--- src/rtl/wallace_mult_pipe.sv ---
// ---------------------------------------------------------------------------
// wallace_mult_pipe
//
// Three-stage pipelined WIDTH x WIDTH multiplier. The block handles unsigned
// operands and two's-complement operands, and the mode is chosen per request.
// Signed products use Baugh-Wooley partial products, so every product row is
// a plain bit vector. A 3:2 carry-save (Wallace) tree reduces the rows to a
// sum row and a carry row. A carry-propagate adder then forms the product.
//
//   S1 (_p0) : registers a, b, tc. The partial products are formed from
//              these registers.
//   S2 (_p1) : registers the two rows left after Wallace reduction.
//   S3 (z)   : registers the final sum. out_valid is the S3 valid flag.
//
// A single advance enable (adv = !out_valid | out_ready) moves the whole
// pipeline. Bubbles are not collapsed.
//
// Ports
//   clk        rising-edge clock
//   rst_n      asynchronous active-low reset
//   a, b       operands, WIDTH bits
//   tc         1 = two's-complement operands, 0 = unsigned
//   in_valid   a/b/tc carry a request
//   in_ready   request accepted this cycle (equal to adv)
//   z          product, PWIDTH bits
//   out_valid  z is valid
//   out_ready  consumer takes z this cycle
//   occ        number of valid stages, 0..3
//
// WIDTH must be even and between 8 and 64. PWIDTH is derived from WIDTH and
// must keep its default value.
// ---------------------------------------------------------------------------
module wallace_mult_pipe #(
  parameter int WIDTH  = 16,
  parameter int PWIDTH = 2 * WIDTH
) (
  input  logic              clk,
  input  logic              rst_n,
  input  logic [WIDTH-1:0]  a,
  input  logic [WIDTH-1:0]  b,
  input  logic              tc,
  input  logic              in_valid,
  output logic              in_ready,
  output logic [PWIDTH-1:0] z,
  output logic              out_valid,
  input  logic              out_ready,
  output logic [1:0]        occ
);

  // There is one row per multiplier bit. One extra row holds the
  // Baugh-Wooley correction constant.
  localparam int NROWS = WIDTH + 1;

  typedef logic [NROWS-1:0][PWIDTH-1:0] rows_t;
  typedef logic [1:0][PWIDTH-1:0]       pair_t;

  // Returns the number of 3:2 levels needed to bring n rows down to two.
  function automatic int wallace_levels(input int n);
    int cnt;
    int lvl;
    cnt = n;
    lvl = 0;
    while (cnt > 2) begin
      cnt = 2 * (cnt / 3) + (cnt % 3);
      lvl++;
    end
    return lvl;
  endfunction

  localparam int NLVL = wallace_levels(NROWS);

  // Builds the partial-product rows, already shifted into product position.
  // In signed mode, a cross term is inverted when exactly one of its two
  // operand bits is a sign bit. The constant 2^WIDTH + 2^(PWIDTH-1) is then
  // added. Together these reproduce the negative weight of the sign bits,
  // modulo 2^PWIDTH.
  function automatic rows_t bw_rows(input logic [WIDTH-1:0] x,
                                    input logic [WIDTH-1:0] y,
                                    input logic             sgn);
    rows_t r;
    logic  bit_v;
    r = '0;
    for (int i = 0; i < WIDTH; i++) begin
      for (int j = 0; j < WIDTH; j++) begin
        bit_v = x[j] & y[i];
        if (sgn && ((i == WIDTH - 1) != (j == WIDTH - 1)))
          bit_v = ~bit_v;
        r[i][i+j] = bit_v;
      end
    end
    if (sgn) begin
      r[WIDTH][WIDTH]    = 1'b1;
      r[WIDTH][PWIDTH-1] = 1'b1;
    end
    return r;
  endfunction

  // Wallace reduction. At each level, the rows are taken in groups of three,
  // and each group is compressed to a sum row and a carry row. Rows left
  // over at the end of a level pass through unchanged. The carry that leaves
  // the top bit has weight 2^PWIDTH, so it can be dropped: the true product
  // always fits in PWIDTH bits.
  function automatic pair_t wallace_reduce(input rows_t in_rows);
    rows_t cur;
    rows_t nxt;
    int    cnt;
    int    grp;
    cur = in_rows;
    cnt = NROWS;
    for (int lvl = 0; lvl < NLVL; lvl++) begin
      nxt = '0;
      grp = cnt / 3;
      for (int g = 0; g < NROWS / 3; g++) begin
        if (g < grp) begin
          nxt[2*g]   = cur[3*g] ^ cur[3*g+1] ^ cur[3*g+2];
          nxt[2*g+1] = ((cur[3*g]   & cur[3*g+1]) |
                        (cur[3*g]   & cur[3*g+2]) |
                        (cur[3*g+1] & cur[3*g+2])) << 1;
        end
      end
      for (int r = 0; r < NROWS; r++) begin
        if (r >= 3 * grp && r < cnt)
          nxt[r-grp] = cur[r];
      end
      cnt = 2 * grp + (cnt - 3 * grp);
      cur = nxt;
    end
    return {cur[1], cur[0]};
  endfunction

  function automatic logic [1:0] popcount3(input logic [2:0] v);
    return {1'b0, v[0]} + {1'b0, v[1]} + {1'b0, v[2]};
  endfunction

  logic              adv;
  logic              vld_p0;
  logic              vld_p1;
  logic [2:0]        vld_nxt;

  logic [WIDTH-1:0]  a_p0;
  logic [WIDTH-1:0]  b_p0;
  logic              tc_p0;
  pair_t             red_p0;
  logic [PWIDTH-1:0] sum_p1;
  logic [PWIDTH-1:0] cry_p1;

  assign adv      = !out_valid | out_ready;
  assign in_ready = adv;

  // The valid flags form a 3-bit shift register. Each flag enters the stage
  // in step with its data, and occ is registered from the same next value.
  always_comb begin
    vld_nxt = {out_valid, vld_p1, vld_p0};
    if (adv)
      vld_nxt = {vld_p1, vld_p0, in_valid};
  end

  always_ff @(posedge clk or negedge rst_n) begin
    if (!rst_n) begin
      vld_p0    <= 1'b0;
      vld_p1    <= 1'b0;
      out_valid <= 1'b0;
      occ       <= 2'd0;
    end else begin
      vld_p0    <= vld_nxt[0];
      vld_p1    <= vld_nxt[1];
      out_valid <= vld_nxt[2];
      occ       <= popcount3(vld_nxt);
    end
  end

  // ---- S1: operand capture -------------------------------------------------
  always_ff @(posedge clk) begin
    if (adv && in_valid) begin
      a_p0  <= a;
      b_p0  <= b;
      tc_p0 <= tc;
    end
  end

  always_comb red_p0 = wallace_reduce(bw_rows(a_p0, b_p0, tc_p0));

  // ---- S2: carry-save rows -------------------------------------------------
  always_ff @(posedge clk) begin
    if (adv && vld_p0) begin
      sum_p1 <= red_p0[0];
      cry_p1 <= red_p0[1];
    end
  end

  // ---- S3: carry-propagate sum ---------------------------------------------
  // z loads only when a valid entry arrives. Otherwise it keeps the last
  // valid product, and a bubble never changes it.
  always_ff @(posedge clk or negedge rst_n) begin
    if (!rst_n)
      z <= '0;
    else if (adv && vld_p1)
      z <= sum_p1 + cry_p1;
  end

endmodule

--- config.mk ---
export PLATFORM = ihp-sg13g2
export DESIGN_NAME = wallace_mult_pipe
export DESIGN_NICKNAME = d
export VERILOG_FILES = /design/src/rtl/wallace_mult_pipe.sv
export SDC_FILE = /design/constraint.sdc
export NUM_CORES = 1
export LEC_CHECK = 0
export ABC_AREA = 1
export BUFFER_PORTS_ARGS = -buffer_cell sg13g2_buf_4
export CORE_ASPECT_RATIO = 1.4
export CORE_MARGIN = 20
export CORE_UTILIZATION = 55
export CTS_CLUSTER_DIAMETER = 80
export DETAILED_ROUTE_END_ITERATION = 8
export HOLD_SLACK_MARGIN = 0.1
export PLACE_DENSITY = 0.71
export SLEW_MARGIN = 20
export SYNTH_ARGS = -nofsm -noshare
export SYNTH_HDL_FRONTEND = slang
export SYNTH_SLANG_ARGS = --single-unit
--- constraint.sdc ---
create_clock -name clk -period 2.6 [get_ports clk]
set_clock_uncertainty 0.1 [all_clocks]
set_input_delay 0.13 -clock clk [delete_from_list [all_inputs] [get_ports clk]]
set_output_delay 0.13 -clock clk [all_outputs]
set_load 0.02 [all_outputs]
--- ihp-sg13g2_excerpts/config.mk ---
# From ihp-sg13g2/config.mk (excerpt)
# The design's config.mk overrides what is set with ?=.
export DONT_USE_CELLS += \
sg13g2_lgcp_1 \
sg13g2_sighold \
sg13g2_slgcp_1 \
sg13g2_dfrbp_2
export MIN_ROUTING_LAYER    ?= Metal2
export MAX_ROUTING_LAYER    ?= Metal5
--- ihp-sg13g2_excerpts/tech.lef ---
# From ihp-sg13g2/lef/sg13g2_tech.lef (excerpt)
LAYER Metal1
  TYPE ROUTING ;
  DIRECTION HORIZONTAL ;
  PITCH 0.42 ;
  WIDTH 0.16 ;
END Metal1
LAYER Metal2
  TYPE ROUTING ;
  DIRECTION VERTICAL ;
  PITCH 0.48 ;
  WIDTH 0.20 ;
END Metal2
LAYER Metal3
  TYPE ROUTING ;
  DIRECTION HORIZONTAL ;
  PITCH 0.42 ;
  WIDTH 0.20 ;
END Metal3
LAYER Metal4
  TYPE ROUTING ;
  DIRECTION VERTICAL ;
  PITCH 0.48 ;
  WIDTH 0.20 ;
END Metal4
LAYER Metal5
  TYPE ROUTING ;
  DIRECTION HORIZONTAL ;
  PITCH 0.42 ;
  WIDTH 0.20 ;
END Metal5
# From ihp-sg13g2/lef/sg13g2_stdcell.lef (excerpt)
SITE CoreSite
  CLASS CORE ;
  SIZE 0.48 BY 3.78 ;
END CoreSite
--- ihp-sg13g2_excerpts/setRC.tcl ---
# From ihp-sg13g2/setRC.tcl (excerpt)
# kohm/um and pF/um, for estimates until the routed wires are extracted.
set_layer_rc -layer Metal2 -resistance 2.53519E-03 -capacitance 1.69121E-04
set_layer_rc -layer Metal3 -resistance 1.54329E-03 -capacitance 1.82832E-04
set_layer_rc -layer Metal4 -resistance 6.31424E-04 -capacitance 1.66454E-04
set_layer_rc -layer Metal5 -resistance 6.84051E-04 -capacitance 8.57431E-05
set_wire_rc -signal -resistance 2.07259E-03 -capacitance 1.73072E-04
set_wire_rc -clock -resistance 2.48603E-03 -capacitance 1.44812E-04
--- ihp-sg13g2_excerpts/cells.lib ---
/* Parts of the Liberty data used for synthesis and timing (excerpt, values as in the source).
   Cells: for some kinds of gate, the type with the most instances after synthesis (run 1). Some
   cells of the worst setup path after synthesis (run 1) are included. Delay tables are given for
   some arcs of that path, cut to the rows and columns near its slews and loads. Where several
   tables fit an arc's edges, the slowest sets its delay; tables that set no delay on this path are
   left out. Everything else is left out. */
/* ihp-sg13g2/lib/sg13g2_stdcell_typ_1p20V_25C.lib */
library (sg13g2_stdcell_typ_1p20V_25C) {
  delay_model : table_lookup;
  capacitive_load_unit (1,pf);
  leakage_power_unit : "1pW";
  time_unit : "1ns";
  voltage_unit : "1V";
  input_threshold_pct_fall : 50;
  input_threshold_pct_rise : 50;
  nom_temperature : 25;
  nom_voltage : 1.2;
  output_threshold_pct_fall : 50;
  output_threshold_pct_rise : 50;
  slew_lower_threshold_pct_fall : 20;
  slew_lower_threshold_pct_rise : 20;
  slew_upper_threshold_pct_fall : 80;
  slew_upper_threshold_pct_rise : 80;
  operating_conditions (sg13g2_stdcell_typ_1p20V_25C) {
    process : 1;
    temperature : 25;
    voltage : 1.2;
  }
  lu_table_template (TIMING_DELAY_7x7ds1) {
    variable_1 : input_net_transition;
    variable_2 : total_output_net_capacitance;
  }
  cell (sg13g2_a22oi_1) {
    area : 10.8486;
    pin (Y) {
      direction : "output";
      function : "!((A1*A2)+(B1*B2))";
      max_capacitance : 0.3;
      timing () {
        related_pin : "B1";
        timing_sense : negative_unate;
        timing_type : combinational;
        when : "(A1 * !A2)";
        cell_rise (TIMING_DELAY_7x7ds1) {
          index_1 ("0.0186, 0.0966");
          index_2 ("0.001, 0.0234");
          values ( \
            "0.0570122, 0.189285", \
            "0.0875936, 0.225227" \
          );
        }
      }
    }
    pin (A1) {
      direction : "input";
      capacitance : 0.00310361;
      rise_capacitance : 0.00308057;
      fall_capacitance : 0.00312665;
    }
    pin (A2) {
      direction : "input";
      capacitance : 0.00309569;
      rise_capacitance : 0.00314706;
      fall_capacitance : 0.00304433;
    }
    pin (B1) {
      direction : "input";
      capacitance : 0.00303787;
      rise_capacitance : 0.00317505;
      fall_capacitance : 0.0029007;
    }
    pin (B2) {
      direction : "input";
      capacitance : 0.00301539;
      rise_capacitance : 0.00307879;
      fall_capacitance : 0.002952;
    }
  }
  cell (sg13g2_buf_16) {
    area : 45.36;
    pin (X) {
      direction : "output";
      function : "A";
      max_capacitance : 4.8;
      timing () {
        related_pin : "A";
        timing_sense : positive_unate;
        timing_type : combinational;
        cell_fall (TIMING_DELAY_7x7ds1) {
          index_1 ("0.0186, 0.0966, 0.174");
          index_2 ("0.001, 0.3744");
          values ( \
            "0.0631229, 0.12956", \
            "0.100157, 0.167888", \
            "0.124746, 0.194519" \
          );
        }
      }
    }
    pin (A) {
      direction : "input";
      capacitance : 0.0170499;
      rise_capacitance : 0.0173358;
      fall_capacitance : 0.016764;
    }
  }
  cell (sg13g2_dfrbpq_1) {
    area : 48.9888;
    pin (Q) {
      direction : "output";
      function : "IQ";
      max_capacitance : 0.3;
      timing () {
        related_pin : "CLK";
        timing_sense : non_unate;
        timing_type : rising_edge;
        cell_rise (TIMING_DELAY_7x7ds1) {
          index_1 ("0.0186, 0.0966");
          index_2 ("0.001, 0.0234");
          values ( \
            "0.156312, 0.221556", \
            "0.193883, 0.259702" \
          );
        }
      }
    }
    pin (CLK) {
      direction : "input";
      capacitance : 0.00276968;
      rise_capacitance : 0.00296935;
      fall_capacitance : 0.00253673;
    }
    pin (D) {
      direction : "input";
      capacitance : 0.00141962;
      rise_capacitance : 0.00140953;
      fall_capacitance : 0.00142972;
    }
    pin (RESET_B) {
      direction : "input";
      capacitance : 0.00508666;
      rise_capacitance : 0.00509659;
      fall_capacitance : 0.00507838;
    }
    ff (IQ,IQN) {
      clear : "RESET_B'";
      clocked_on : "CLK";
      next_state : "D";
    }
  }
  cell (sg13g2_inv_1) {
    area : 5.4432;
    cell_leakage_power : 63.0032;
    pin (Y) {
      direction : "output";
      function : "!(A)";
      max_capacitance : 0.3;
    }
    pin (A) {
      direction : "input";
      capacitance : 0.00286745;
      rise_capacitance : 0.0029192;
      fall_capacitance : 0.00281571;
    }
  }
  cell (sg13g2_inv_16) {
    area : 34.4736;
    pin (Y) {
      direction : "output";
      function : "!(A)";
      max_capacitance : 4.8;
      timing () {
        related_pin : "A";
        timing_sense : negative_unate;
        timing_type : combinational;
        cell_fall (TIMING_DELAY_7x7ds1) {
          index_1 ("0.0186, 0.0966");
          index_2 ("0.001, 0.3744");
          values ( \
            "0.0189125, 0.0758374", \
            "0.0346355, 0.121172" \
          );
        }
      }
    }
    pin (A) {
      direction : "input";
      capacitance : 0.0435406;
      rise_capacitance : 0.0443145;
      fall_capacitance : 0.0427666;
    }
  }
  cell (sg13g2_nand2_1) {
    area : 7.2576;
    cell_leakage_power : 81.2456;
    pin (Y) {
      direction : "output";
      function : "!(A*B)";
      max_capacitance : 0.3;
    }
    pin (A) {
      direction : "input";
      capacitance : 0.00288593;
      rise_capacitance : 0.00292764;
      fall_capacitance : 0.00284422;
    }
    pin (B) {
      direction : "input";
      capacitance : 0.00297812;
      rise_capacitance : 0.00309603;
      fall_capacitance : 0.0028602;
    }
  }
  cell (sg13g2_nand2_2) {
    area : 10.8864;
    pin (Y) {
      direction : "output";
      function : "!(A*B)";
      max_capacitance : 0.6;
      timing () {
        related_pin : "A";
        timing_sense : negative_unate;
        timing_type : combinational;
        cell_fall (TIMING_DELAY_7x7ds1) {
          index_1 ("0.0966, 0.174");
          index_2 ("0.001, 0.0468, 0.078");
          values ( \
            "0.0486642, 0.169885, 0.237191", \
            "0.0604594, 0.205843, 0.277278" \
          );
        }
      }
    }
    pin (A) {
      direction : "input";
      capacitance : 0.00559162;
      rise_capacitance : 0.00568422;
      fall_capacitance : 0.00549903;
    }
    pin (B) {
      direction : "input";
      capacitance : 0.00571313;
      rise_capacitance : 0.00595231;
      fall_capacitance : 0.00547395;
    }
  }
  cell (sg13g2_xnor2_1) {
    area : 14.5152;
    cell_leakage_power : 194.767;
    pin (Y) {
      direction : "output";
      function : "!(A^B)";
      max_capacitance : 0.3;
    }
    pin (A) {
      direction : "input";
      capacitance : 0.00562179;
      rise_capacitance : 0.00565498;
      fall_capacitance : 0.0055886;
    }
    pin (B) {
      direction : "input";
      capacitance : 0.00508831;
      rise_capacitance : 0.00510961;
      fall_capacitance : 0.00506701;
    }
  }
  cell (sg13g2_xor2_1) {
    area : 14.5152;
    pin (X) {
      direction : "output";
      function : "(A^B)";
      max_capacitance : 0.3;
      timing () {
        related_pin : "B";
        timing_sense : positive_unate;
        timing_type : combinational;
        when : "!A";
        cell_rise (TIMING_DELAY_7x7ds1) {
          index_1 ("0.0186, 0.0966, 0.174");
          index_2 ("0.001, 0.0234, 0.039");
          values ( \
            "0.0748588, 0.203347, 0.292217", \
            "0.106176, 0.236836, 0.326459", \
            "0.127468, 0.258204, 0.347816" \
          );
        }
      }
    }
    pin (A) {
      direction : "input";
      capacitance : 0.00574527;
      rise_capacitance : 0.00581365;
      fall_capacitance : 0.00567688;
    }
    pin (B) {
      direction : "input";
      capacitance : 0.00513561;
      rise_capacitance : 0.00521677;
      fall_capacitance : 0.00505445;
    }
  }
}
# Use of the excerpt's cells after synthesis (run 1)
[synth_cell_usage]
columns = ["cell", "n", "area_um2"]
rows = [
  ["nand2_1", 522, 3788.5],
  ["xnor2_1", 218, 3164.3],
  ["inv_1", 207, 1126.7],
  ["dfrbpq_1", 127, 6221.6],
  ["xor2_1", 82, 1190.2],
  ["nand2_2", 76, 827.4],
  ["buf_16", 9, 408.2],
  ["a22oi_1", 6, 65.1],
  ["inv_16", 1, 34.5],
  ["other types (27)", 1030, 10167.9],
  ["all cells", 2278, 26994.4],
]

# Worst setup path after synthesis (run 1), arc by arc
# No wires, ideal clock.
[synth_path_start]
path_type = "register to register"
launch_clk_at_ns = 0.0000
[synth_path_arcs]
columns = ["cell", "arc", "edges", "input_slew_ns", "output_load_pF", "cell_delay_ns"]
rows = [
  ["dfrbpq_1", "CLK to Q", "rise to rise", 0.0000, 0.0173, 0.1948],
  ["buf_16", "A to X", "rise to rise", 0.0798, 0.0629, 0.0980],
  ["inv_16", "A to Y", "rise to fall", 0.0321, 0.0316, 0.0267],
  ["buf_16", "A to X", "fall to fall", 0.0160, 0.0428, 0.0693],
  ["o21ai_1", "A1 to Y", "fall to rise", 0.0239, 0.0060, 0.1040],
  ["nor2b_2", "B_N to Y", "rise to rise", 0.0972, 0.0051, 0.1290],
  ["xnor2_1", "B to Y", "rise to rise", 0.0414, 0.0114, 0.1185],
  ["nand2_2", "A to Y", "rise to fall", 0.1255, 0.0057, 0.0664],
  ["nor2b_2", "B_N to Y", "fall to fall", 0.0480, 0.0051, 0.0893],
  ["xnor2_1", "B to Y", "fall to rise", 0.0266, 0.0114, 0.1124],
  ["nand2_2", "A to Y", "rise to fall", 0.1301, 0.0081, 0.0742],
  ["or2_1", "B to X", "fall to fall", 0.0552, 0.0029, 0.1066],
  ["a22oi_1", "B1 to Y", "fall to rise", 0.0284, 0.0058, 0.0892],
  ["inv_2", "A to Y", "rise to fall", 0.0893, 0.0083, 0.0454],
  ["nor2_2", "B to Y", "fall to rise", 0.0310, 0.0058, 0.0493],
  ["inv_2", "A to Y", "rise to fall", 0.0470, 0.0085, 0.0340],
  ["nand2_1", "A to Y", "fall to rise", 0.0240, 0.0052, 0.0365],
  ["xor2_1", "B to X", "rise to rise", 0.0402, 0.0086, 0.1272],
  ["xnor2_1", "A to Y", "rise to fall", 0.1033, 0.0077, 0.1102],
  ["or2_2", "B to X", "fall to fall", 0.0712, 0.0083, 0.1500],
  ["nand2_2", "A to Y", "fall to rise", 0.0415, 0.0051, 0.0325],
  ["xnor2_1", "B to Y", "rise to rise", 0.0301, 0.0030, 0.0788],
  ["a21oi_1", "A1 to Y", "rise to fall", 0.0588, 0.0014, 0.0564],
]
[synth_capture]
arrival_ns = 1.9986
required_time_ns = 2.3733
path_slack_ns = 0.3747

==> results of run 1 <==
[stage by stage]
step	std cells	setup TNS [ps]	setup slack, ps	cell area [µm²]
2_1_floorplan	2367	0	375	27600
3_3_place_gp	2464	0	184	27900
4_1_cts	2551	0	74.1	30000
5_1_grt	2555	-73.9	-29.2	30100
6_report	2555	0	168	30100
3_5_place_dp	2464	0	83.8	27900
[cell families after synthesis]
kind of cell,synth area share [%]
mux,0.538
compound gates,12.8
buf+inv,12.3
flops,23.0
simple gates,35.2
other cells,0.0269
xor+xnor,16.1
[flip-flops by register name, indices dropped and copies added, names as in the netlist]
name / flops
sum_p1: 32
vld_p1: 1
out_valid: 1
b_p0: 16
cry_p1: 25
vld_p0: 1
z: 32
tc_p0: 1
occ: 2
a_p0: 16
[area by class of cell]
class | instances | area [µm²]
fillers | 2737 | 17900
repair buffers | 241 | 2790
flip-flops and latches | 127 | 6250
inverters | 238 | 1460
clock inverters | 1 | 5.44
multi-input cells | 1809 | 17500
clock buffers | 49 | 1500
tie cells | 90 | 653
[per-layer routing]
layer,up-vias,GRT usage (%)
Metal5,-,0
Metal2,6113,24.3
Metal3,388,15.3
Metal4,4,0.0903
Metal1,7626,-
[worst max-delay path by stage]
stage	from	to	slack (ps)	cells after the start
6_report	b_p0[11]	sum_p1[24]	170	21
2_1_floorplan	b_p0[11]	sum_p1[21]	370	22
3_3_place_gp	b_p0[11]	sum_p1[15]	180	20
3_5_place_dp	b_p0[11]	sum_p1[16]	80	21
5_1_grt	b_p0[11]	cry_p1[17]	-30	21
4_1_cts	b_p0[11]	sum_p1[16]	70	21
[cell usage after synthesis]
cell type,number
and2_1,17
inv_1,207
a22oi_1,6
nor4_1,1
dfrbpq_1,127
mux2_1,8
inv_8,3
inv_2,20
nand4_1,15
nand2b_1,96
inv_16,1
xnor2_1,218
nand2_2,76
buf_8,43
nand2_1,522
tiehi,1
buf_16,9
o21ai_1,159
nor3_1,24
or2_1,46
nand2b_2,17
nor3_2,14
nor2b_1,54
buf_1,30
buf_4,9
a21oi_1,175
inv_4,7
nor2_2,18
a21o_1,13
buf_2,12
a21oi_2,13
or2_2,7
nor2b_2,13
nor2_1,167
xor2_1,82
nand3_1,48
[timing repair]
item | 4_1_cts | 5_1_grt
gates resized for setup | 0 | 38
hold buffers | 37 | 0
hold endpoints to repair | 55 | 0
setup buffers | 0 | 4
endpoints found under the setup margin | 0 | 38
[critical path: cells and delay by family (launching register included)]
kind / cells / cell delay (ps)
simple gates: 13 / 1180
xor+xnor: 5 / 560
flops: 1 / 270
buf+inv: 2 / 160
compound gates: 1 / 60
==> out/results.tsv, run 1 <==
metric	value	unit
outcome	finished, violations left	
failed_checks	fanout limit	
synth_top_area_share	23.0	%
hold_violations	0	
floorplan.initialDensity	56.2	%
drv_slew	0	
tightestPinTransition	314	ps
ys_types	36	
r2r-start	b_p0[11]	
area_delta_synth_final	11.6	%
cts_root_buf	buf_8	
cts_made_buffers	49	
max_freq	411	MHz
grt_pass1_vias	13600	
grt_usage	9.66	%
required	2740	ps
place_hpwl	41.2	mm
routed-wl-metal4	2.93	mm
setup_viol	0	
insertion_delay	370	ps
drc	0	
boundaryPins	73	
drt-metal2-wl	25.5	mm
drive_above_1_share	14.2	%
antenna_found_initial	0	
first_iter_violations	560	
portBuffers	72	
worst_path_max_delay_cell	dfrbpq_2	
syn-cell-area	27000	µm²
ys_ff_latch	127	
cts_buffer_depth	3	
max_stage_delay	270	ps
grt_max_degree	17	
nets	2593	
drv_fanout	1	
hold_ws	196	ps
period_share	93.5	%
cts.sinks	127	
fin_crit	2430	ps
grt_pass1_wl	79.5	mm
dieArea	68700	µm²
rows	68	
path_class	reg -> reg	
synth_top_area_cell	dfrbpq_1	
fp.dieH	302	µm
rrSetupSlack	170	ps
hold_class	reg -> reg	
cp.arrival	2580	ps
final_cell_mix	nand2_1 (519), xnor2_1 (218), inv_1 (208), a21oi_1 (174), nor2_1 (167)	
vias	14100	
slew_headroom	87.5	%
routed_wl	49.9	mm
hold_end	z[30]	
overflow	0	
crit_path_cell_trace	buf_1 > nand2_1 > nor2_2 > nand2b_1 > xnor2_1 > inv_2 > nand2_1 > nor2b_1 > xnor2_1 > nand2b_1 > nand2_2 > or2_1 > nand2_1 > xor2_1 > nand2b_1 > nand2_2 > xor2_1 > or2_1 > nand2_2 > xnor2_1 > a21oi_1	
syn_inst	2278	
drt_pass1_iterations	4	
yosys_warnings	1	
wl_metal3	21.5	mm
clk_pin_slew	30	ps
antenna_cells	0	
routabilityCongestion	0.496	
rr_endpoint	sum_p1[24]	
synth_area_per_cell	11.9	µm²
worstSetupEndpointType	register	
via_per_inst	5.53	
antenna_left	0	
rsz0062_at_grt	yes	
maxCapViolations	0	
ys_seq_area_share	23.0	%
die_x	227	µm
whs_path_depth	2	
tapCellCount	0	
critPathLaunchType	register	
min-delay-start	z[30]	
cp_max_fo	5	
wire_per_inst	19.5	µm
synth_area_leaders	dfrbpq_1 (23%), nand2_1 (14%), xnor2_1 (12%)	
reg2regPathDepth	21	
top_layer_used	Metal5	
cts_tree	built	
fin_util	62.8	%
coreArea	48000	µm²
final_common_cell	nand2_1	
htreeDepth	5	
Power of run 1 is left out: the tool's default activity adds up to more than one toggle a clock period on the data nets, which glitch-free logic cannot reach.
==> run 2, diff against run 1 <==
--- a/config.mk
+++ b/config.mk
@@ -9,11 +9,11 @@
 export BUFFER_PORTS_ARGS = -buffer_cell sg13g2_buf_4
 export CORE_ASPECT_RATIO = 1.4
 export CORE_MARGIN = 20
-export CORE_UTILIZATION = 55
+export CORE_UTILIZATION = 65
 export CTS_CLUSTER_DIAMETER = 80
 export DETAILED_ROUTE_END_ITERATION = 8
 export HOLD_SLACK_MARGIN = 0.1
-export PLACE_DENSITY = 0.71
+export PLACE_DENSITY = 0.82
 export SLEW_MARGIN = 20
 export SYNTH_ARGS = -nofsm -noshare
 export SYNTH_HDL_FRONTEND = slang
==> run 2 against run 1 <==
  * The run still ends with fanout limit unresolved
  * Wire length increased by 3.8%
  * Flip-flop and latch count unchanged
  * Global-route usage increased by 1.5 points
  * Core utilization increased by 12 points
  * Die area decreased by 13%
  * Hold slack got worse by 4.8 ps
  * First-iteration DRC count increased by 47%
  * Sequential share of layout area decreased by 0.32 points
  * Critical path depth unchanged
  * Worst setup slack got worse by 41 ps
  * Count of clock-buffer cells in the layout unchanged
  * Cell count increased by 1.2%
  * Critical path type unchanged
  * Critical endpoint is now sum_p1[21]
  * Largest cell class unchanged
==> out/results.tsv, run 2 (synthesized netlist as in run 1, its figures left out) <==
metric	value	unit	change
outcome	finished, violations left		unchanged
failed_checks	fanout limit		unchanged
tightestPinTransition	301	ps	was 314 ps
wl_metal3	20.6	mm	was 21.5 mm
overflow	0		unchanged
max_freq	404	MHz	was 411 MHz
fp.dieH	281	µm	was 302 µm
slew_headroom	88.0	%	was 87.5%
rrSetupSlack	130	ps	was 170 ps
drv_fanout	1		unchanged
antenna_left	0		unchanged
dieArea	59700	µm²	was 68700 µm²
coreArea	40900	µm²	was 48000 µm²
cts_made_buffers	49		unchanged
portBuffers	72		unchanged
first_iter_violations	823		was 560
hold_class	reg -> reg		unchanged
worstSetupEndpointType	register		unchanged
cts_buffer_depth	3		unchanged
boundaryPins	73		unchanged
hold_ws	191	ps	was 196 ps
grt_usage	11.2	%	was 9.66%
drt-metal2-wl	27.2	mm	was 25.5 mm
fin_crit	2470	ps	was 2430 ps
clk_pin_slew	30	ps	about the same
cts.sinks	127		unchanged
reg2regPathDepth	21		unchanged
critPathLaunchType	register		unchanged
wire_per_inst	20.0	µm	was 19.5 µm
floorplan.initialDensity	66.0	%	was 56.2%
final_cell_mix	nand2_1 (506), xnor2_1 (218), inv_1 (208), a21oi_1 (174), nor2_1 (161)		was nand2_1 (519), xnor2_1 (218), inv_1 (208), a21oi_1 (174), nor2_1 (167)
area_delta_synth_final	13.3	%	was 11.6%
cts_tree	built		unchanged
drc	0		unchanged
whs_path_depth	2		unchanged
final_common_cell	nand2_1		unchanged
top_regs	sum_p1 (32), z (32), cry_p1 (25)		unchanged
cp.arrival	2630	ps	was 2580 ps
setup_viol	0		unchanged
cts_root_buf	buf_8		unchanged
drt_pass1_iterations	5		was 4
seqCellArea	6250	µm²	about the same
grt_pass1_wl	80.7	mm	was 79.5 mm
via_per_inst	5.60		was 5.53
period_share	95.1	%	was 93.5%
grt_pass1_vias	13600		about the same
routed_wl	51.8	mm	was 49.9 mm
grt_max_degree	17		unchanged
required	2750	ps	was 2740 ps
antenna_cells	0		unchanged
multi_input_area	17600	µm²	was 17500 µm²
die_x	212	µm	was 227 µm
antenna_found_initial	0		unchanged
r2r-start	b_p0[11]		unchanged
min-delay-start	sum_p1[0]		was z[30]
path_class	reg -> reg		unchanged
n_fill_cell	1973		was 2737
hold_violations	0		unchanged
place_hpwl	41.1	mm	was 41.2 mm
rows	63		was 68
hold_end	z[0]		was z[30]
drv_slew	0		unchanged
htreeDepth	5		unchanged
rsz0062_at_grt	yes		unchanged
critical_path.startpoint	b_p0[11]		unchanged
rr_endpoint	sum_p1[21]		was sum_p1[24]
insertion_delay	390	ps	was 370 ps
routabilityCongestion	0.500		was 0.496
drive_above_1_share	15.6	%	was 14.2%
cp_max_fo	6		was 5
tapCellCount	0		unchanged
routed-wl-metal4	3.86	mm	was 2.93 mm
vias	14500		was 14100
maxCapViolations	0		unchanged
nets	2624		was 2593
run 2: changes by cell type in the layout (fill, tap and decap cells not counted), moves of 7 or more:
cell	delta
nor3_2	+7
buf_1	+19
nand2_1	-13
nor3_1	-7
nand2_2	+13
run 2: layout make-up:
| cell class | instances | area share [%] |
|---|---|---|
| multi-input cells | 1809 | 57.6 |
| flip-flops and latches | 127 | 20.4 |
| repair buffers | 272 | 10.2 |
| clock buffers | 49 | 4.92 |
| inverters | 238 | 4.71 |
| tie cells | 90 | 2.14 |
| clock inverters | 1 | 0.0178 |
run 2: worst max-delay path by stage:
| stage | slack, ps | end | depth (start not counted) |
|---|---|---|---|
| floorplan | 370 | sum_p1[21] | 22 |
| global placement | 170 | sum_p1[12] | 19 |
| detailed placement | 70 | sum_p1[15] | 22 |
| CTS | 40 | sum_p1[18] | 21 |
| global route | -70 | sum_p1[16] | 20 |
| finish | 130 | sum_p1[21] | 21 |
run 2: per-layer routing:
metal	up-vias	global-route usage [%]	share of wire (%)
Metal1	7704	-	-
Metal2	6284	28.6	53
Metal3	497	16.6	40
Metal4	8	0.849	7.5
Metal5	-	0	0.070
run 2: critical path, stage by stage, from the launching register on:
cell,delay [ps]
dfrbpq_2,260
inv_16,50
buf_2,90
o21ai_1,130
nor2b_2,140
xnor2_1,140
nand2_2,80
nor2b_2,100
xnor2_1,130
nand2_2,90
or2_1,110
a22oi_1,100
inv_2,50
nor2_2,50
inv_2,40
nand2_1,40
xor2_1,150
xnor2_1,150
or2_2,130
nand2_2,40
xnor2_1,90
a21oi_1,60
run 2: stage by stage:
stage / util, % / worst slack, ps / std cells / cell area [µm²] / TNS, ps
after CTS: 73.1 / 42.7 / 2548 / 29900 / 0
final: 74.8 / 127 / 2586 / 30600 / 0
after detailed placement: 67.9 / 72.2 / 2459 / 27800 / 0
after global placement: 67.9 / 166 / 2459 / 27800 / 0
after global routing: 74.8 / -66.3 / 2586 / 30600 / -468
after floorplan: - / 375 / 2367 / 27600 / 0
run 2: timing repair:
| action | CTS | global route |
|---|---|---|
| hold buffers | 39 | 0 |
| setup endpoints to repair | 0 | 38 |
| setup buffers | 0 | 38 |
| resized for setup | 0 | 90 |
| hold endpoints to repair | 54 | 0 |
Power of run 2 is left out for the same reason.
==> run 3, diff against run 2 <==
--- a/config.mk
+++ b/config.mk
@@ -9,11 +9,11 @@
 export BUFFER_PORTS_ARGS = -buffer_cell sg13g2_buf_4
 export CORE_ASPECT_RATIO = 1.4
 export CORE_MARGIN = 20
-export CORE_UTILIZATION = 65
+export CORE_UTILIZATION = 35
 export CTS_CLUSTER_DIAMETER = 80
 export DETAILED_ROUTE_END_ITERATION = 8
 export HOLD_SLACK_MARGIN = 0.1
-export PLACE_DENSITY = 0.82
+export PLACE_DENSITY = 0.48
 export SLEW_MARGIN = 20
 export SYNTH_ARGS = -nofsm -noshare
 export SYNTH_HDL_FRONTEND = slang
==> run 3 against run 2 <==
  * The flow still finishes with violations (fanout limit)
  * Cell count rose by 1.2%
  * Largest cell class unchanged
  * Critical path type unchanged
  * Non-clock buffer count rose by 31
  * Core utilization fell by 33 points
  * Register-to-register slack barely moved
  * Count of clock-buffer cells in the layout did not move
  * Critical endpoint unchanged
  * Die area rose by 70%
  * Cell area rose by 3.2%
  * Critical path depth did not move
==> out/results.tsv, run 3 (synthesized netlist as in run 1, its figures left out) <==
metric	value	unit	change
antenna_found_initial	0		unchanged
grt_pass1_wl	86.4	mm	was 80.7 mm
dieArea	101000	µm²	was 59700 µm²
final_common_cell	nand2_1		unchanged
final_cell_mix	nand2_1 (506), xnor2_1 (218), inv_1 (206), a21oi_1 (173), nor2_1 (163)		was nand2_1 (506), xnor2_1 (218), inv_1 (208), a21oi_1 (174), nor2_1 (161)
cts_made_buffers	49		unchanged
max_freq	403	MHz	was 404 MHz
clk_pin_slew	20	ps	was 30 ps
insertion_delay	310	ps	was 390 ps
multi_input_area	17600	µm²	about the same
period_share	95.5	%	was 95.1%
critPathLaunchType	register		unchanged
drc	0		unchanged
cts.sinks	127		unchanged
wire_per_inst	21.3	µm	was 20.0 µm
cts_buffer_depth	3		unchanged
boundaryPins	73		unchanged
hold_ws	187	ps	was 191 ps
grt_pass1_vias	14100		was 13600
r2r-start	a_p0[12]		was b_p0[11]
drv_fanout	1		unchanged
setup_viol	0		unchanged
place_hpwl	46.7	mm	was 41.1 mm
fin_tns_setup	0	ps	unchanged
worst_slack	116	ps	was 127 ps
cp_max_fo	5		was 6
rsz0062_at_grt	yes		unchanged
failed_checks	fanout limit		unchanged
grt_usage	7.22	%	was 11.2%
drv_slew	0		unchanged
top_regs	sum_p1 (32), z (32), cry_p1 (25)		unchanged
seqCellArea	6260	µm²	was 6250 µm²
grt_max_degree	17		unchanged
tightestPinTransition	359	ps	was 301 ps
min-delay-start	sum_p1[1]		was sum_p1[0]
die_x	275	µm	was 212 µm
drt_pass1_iterations	4		was 5
portBuffers	72		unchanged
cp.arrival	2580	ps	was 2630 ps
routabilityCongestion	0.500		about the same
antenna_left	0		unchanged
fin_util	41.5	%	was 74.8%
hold_violations	0		unchanged
hold_class	reg -> reg		unchanged
maxCapViolations	0		unchanged
overflow	0		unchanged
floorplan.initialDensity	35.5	%	was 66.0%
via_per_inst	5.40		was 5.60
n_fill_cell	4981		was 1973
htreeDepth	5		unchanged
worstSetupEndpointType	register		unchanged
rows	86		was 63
area_delta_synth_final	17.0	%	was 13.3%
coreArea	76100	µm²	was 40900 µm²
critical_path.startpoint	a_p0[12]		was b_p0[11]
outcome	finished, violations left		unchanged
fp.dieH	369	µm	was 281 µm
first_iter_violations	452		was 823
path_class	reg -> reg		unchanged
slew_headroom	85.7	%	was 88.0%
cts_root_buf	buf_16		was buf_8
required	2690	ps	was 2750 ps
drive_above_1_share	15.9	%	was 15.6%
nets	2655		was 2624
fin_crit	2480	ps	was 2470 ps
vias	14100		was 14500
routed_wl	55.8	mm	was 51.8 mm
tapCellCount	0		unchanged
cts_tree	built		unchanged
antenna_cells	0		unchanged
pre_cts_ws	-80.6	ps	was 72.2 ps
-- run 3: changes by cell type in the layout (fill, tap and decap cells not counted), sizes merged --
cell	previous run	this run
buf	282	315
dlygate4sd3	39	37
-- run 3: final timing paths --
path	endpoint	slack [ps]	depth (start not counted)
max	sum_p1[21]	120	21
min	z[1]	190	2
max reg2reg	sum_p1[21]	120	21
min reg2reg	z[1]	190	2
max in group asynchronous	z[0]	1500	4
min in group asynchronous	z[9]	330	2
-- run 3: metal layers --
layer,up-vias,routed length (µm),GRT usage [%]
Metal5,-,44,0
Metal4,6,1530,0.143
Metal3,181,25300,12.2
Metal2,6175,28900,16.9
Metal1,7757,-,-
-- run 3: worst max-delay path, stage by stage, from the launching register on --
cell and delay [ps]:
dfrbpq_2 190, buf_8 90, buf_1 100, buf_2 110
nand2_1 80, o21ai_1 80, nand2b_1 100, xnor2_1 140
nand2_2 80, nor2b_2 100, xnor2_1 180, nor2b_2 180
or2_1 110, nand2_1 70, xnor2_1 130, buf_1 80
nand2_1 30, nand2_1 70, or2_2 150, nand2_2 30
xnor2_1 80, a21oi_1 60
-- run 3: per-stage QoR --
| stage | area, µm² | instances |
|---|---|---|
| 2_1_floorplan | 27600 | 2367 |
| 3_3_place_gp | 28100 | 2493 |
| 3_5_place_dp | 28100 | 2493 |
| 4_1_cts | 30900 | 2580 |
| 5_1_grt | 31600 | 2617 |
| 6_report | 31600 | 2617 |
-- run 3: final cells by class --
class	count	area share (%)
timing repair buffer	303	10.7
clock inverter	1	0.0172
tie	90	2.07
sequential	127	19.8
multi-input combinational	1809	55.7
inverter	238	4.65
clock buffer	49	7.04
-- run 3: what timing repair did --
item                                    CTS  global route
resized for setup                         1            83
endpoints found under the setup margin    4            40
pin swaps                                 0            37
setup buffers                             0            37
hold endpoints to repair                 47             0
hold buffers                             37             0
Power of run 3 is left out for the same reason.
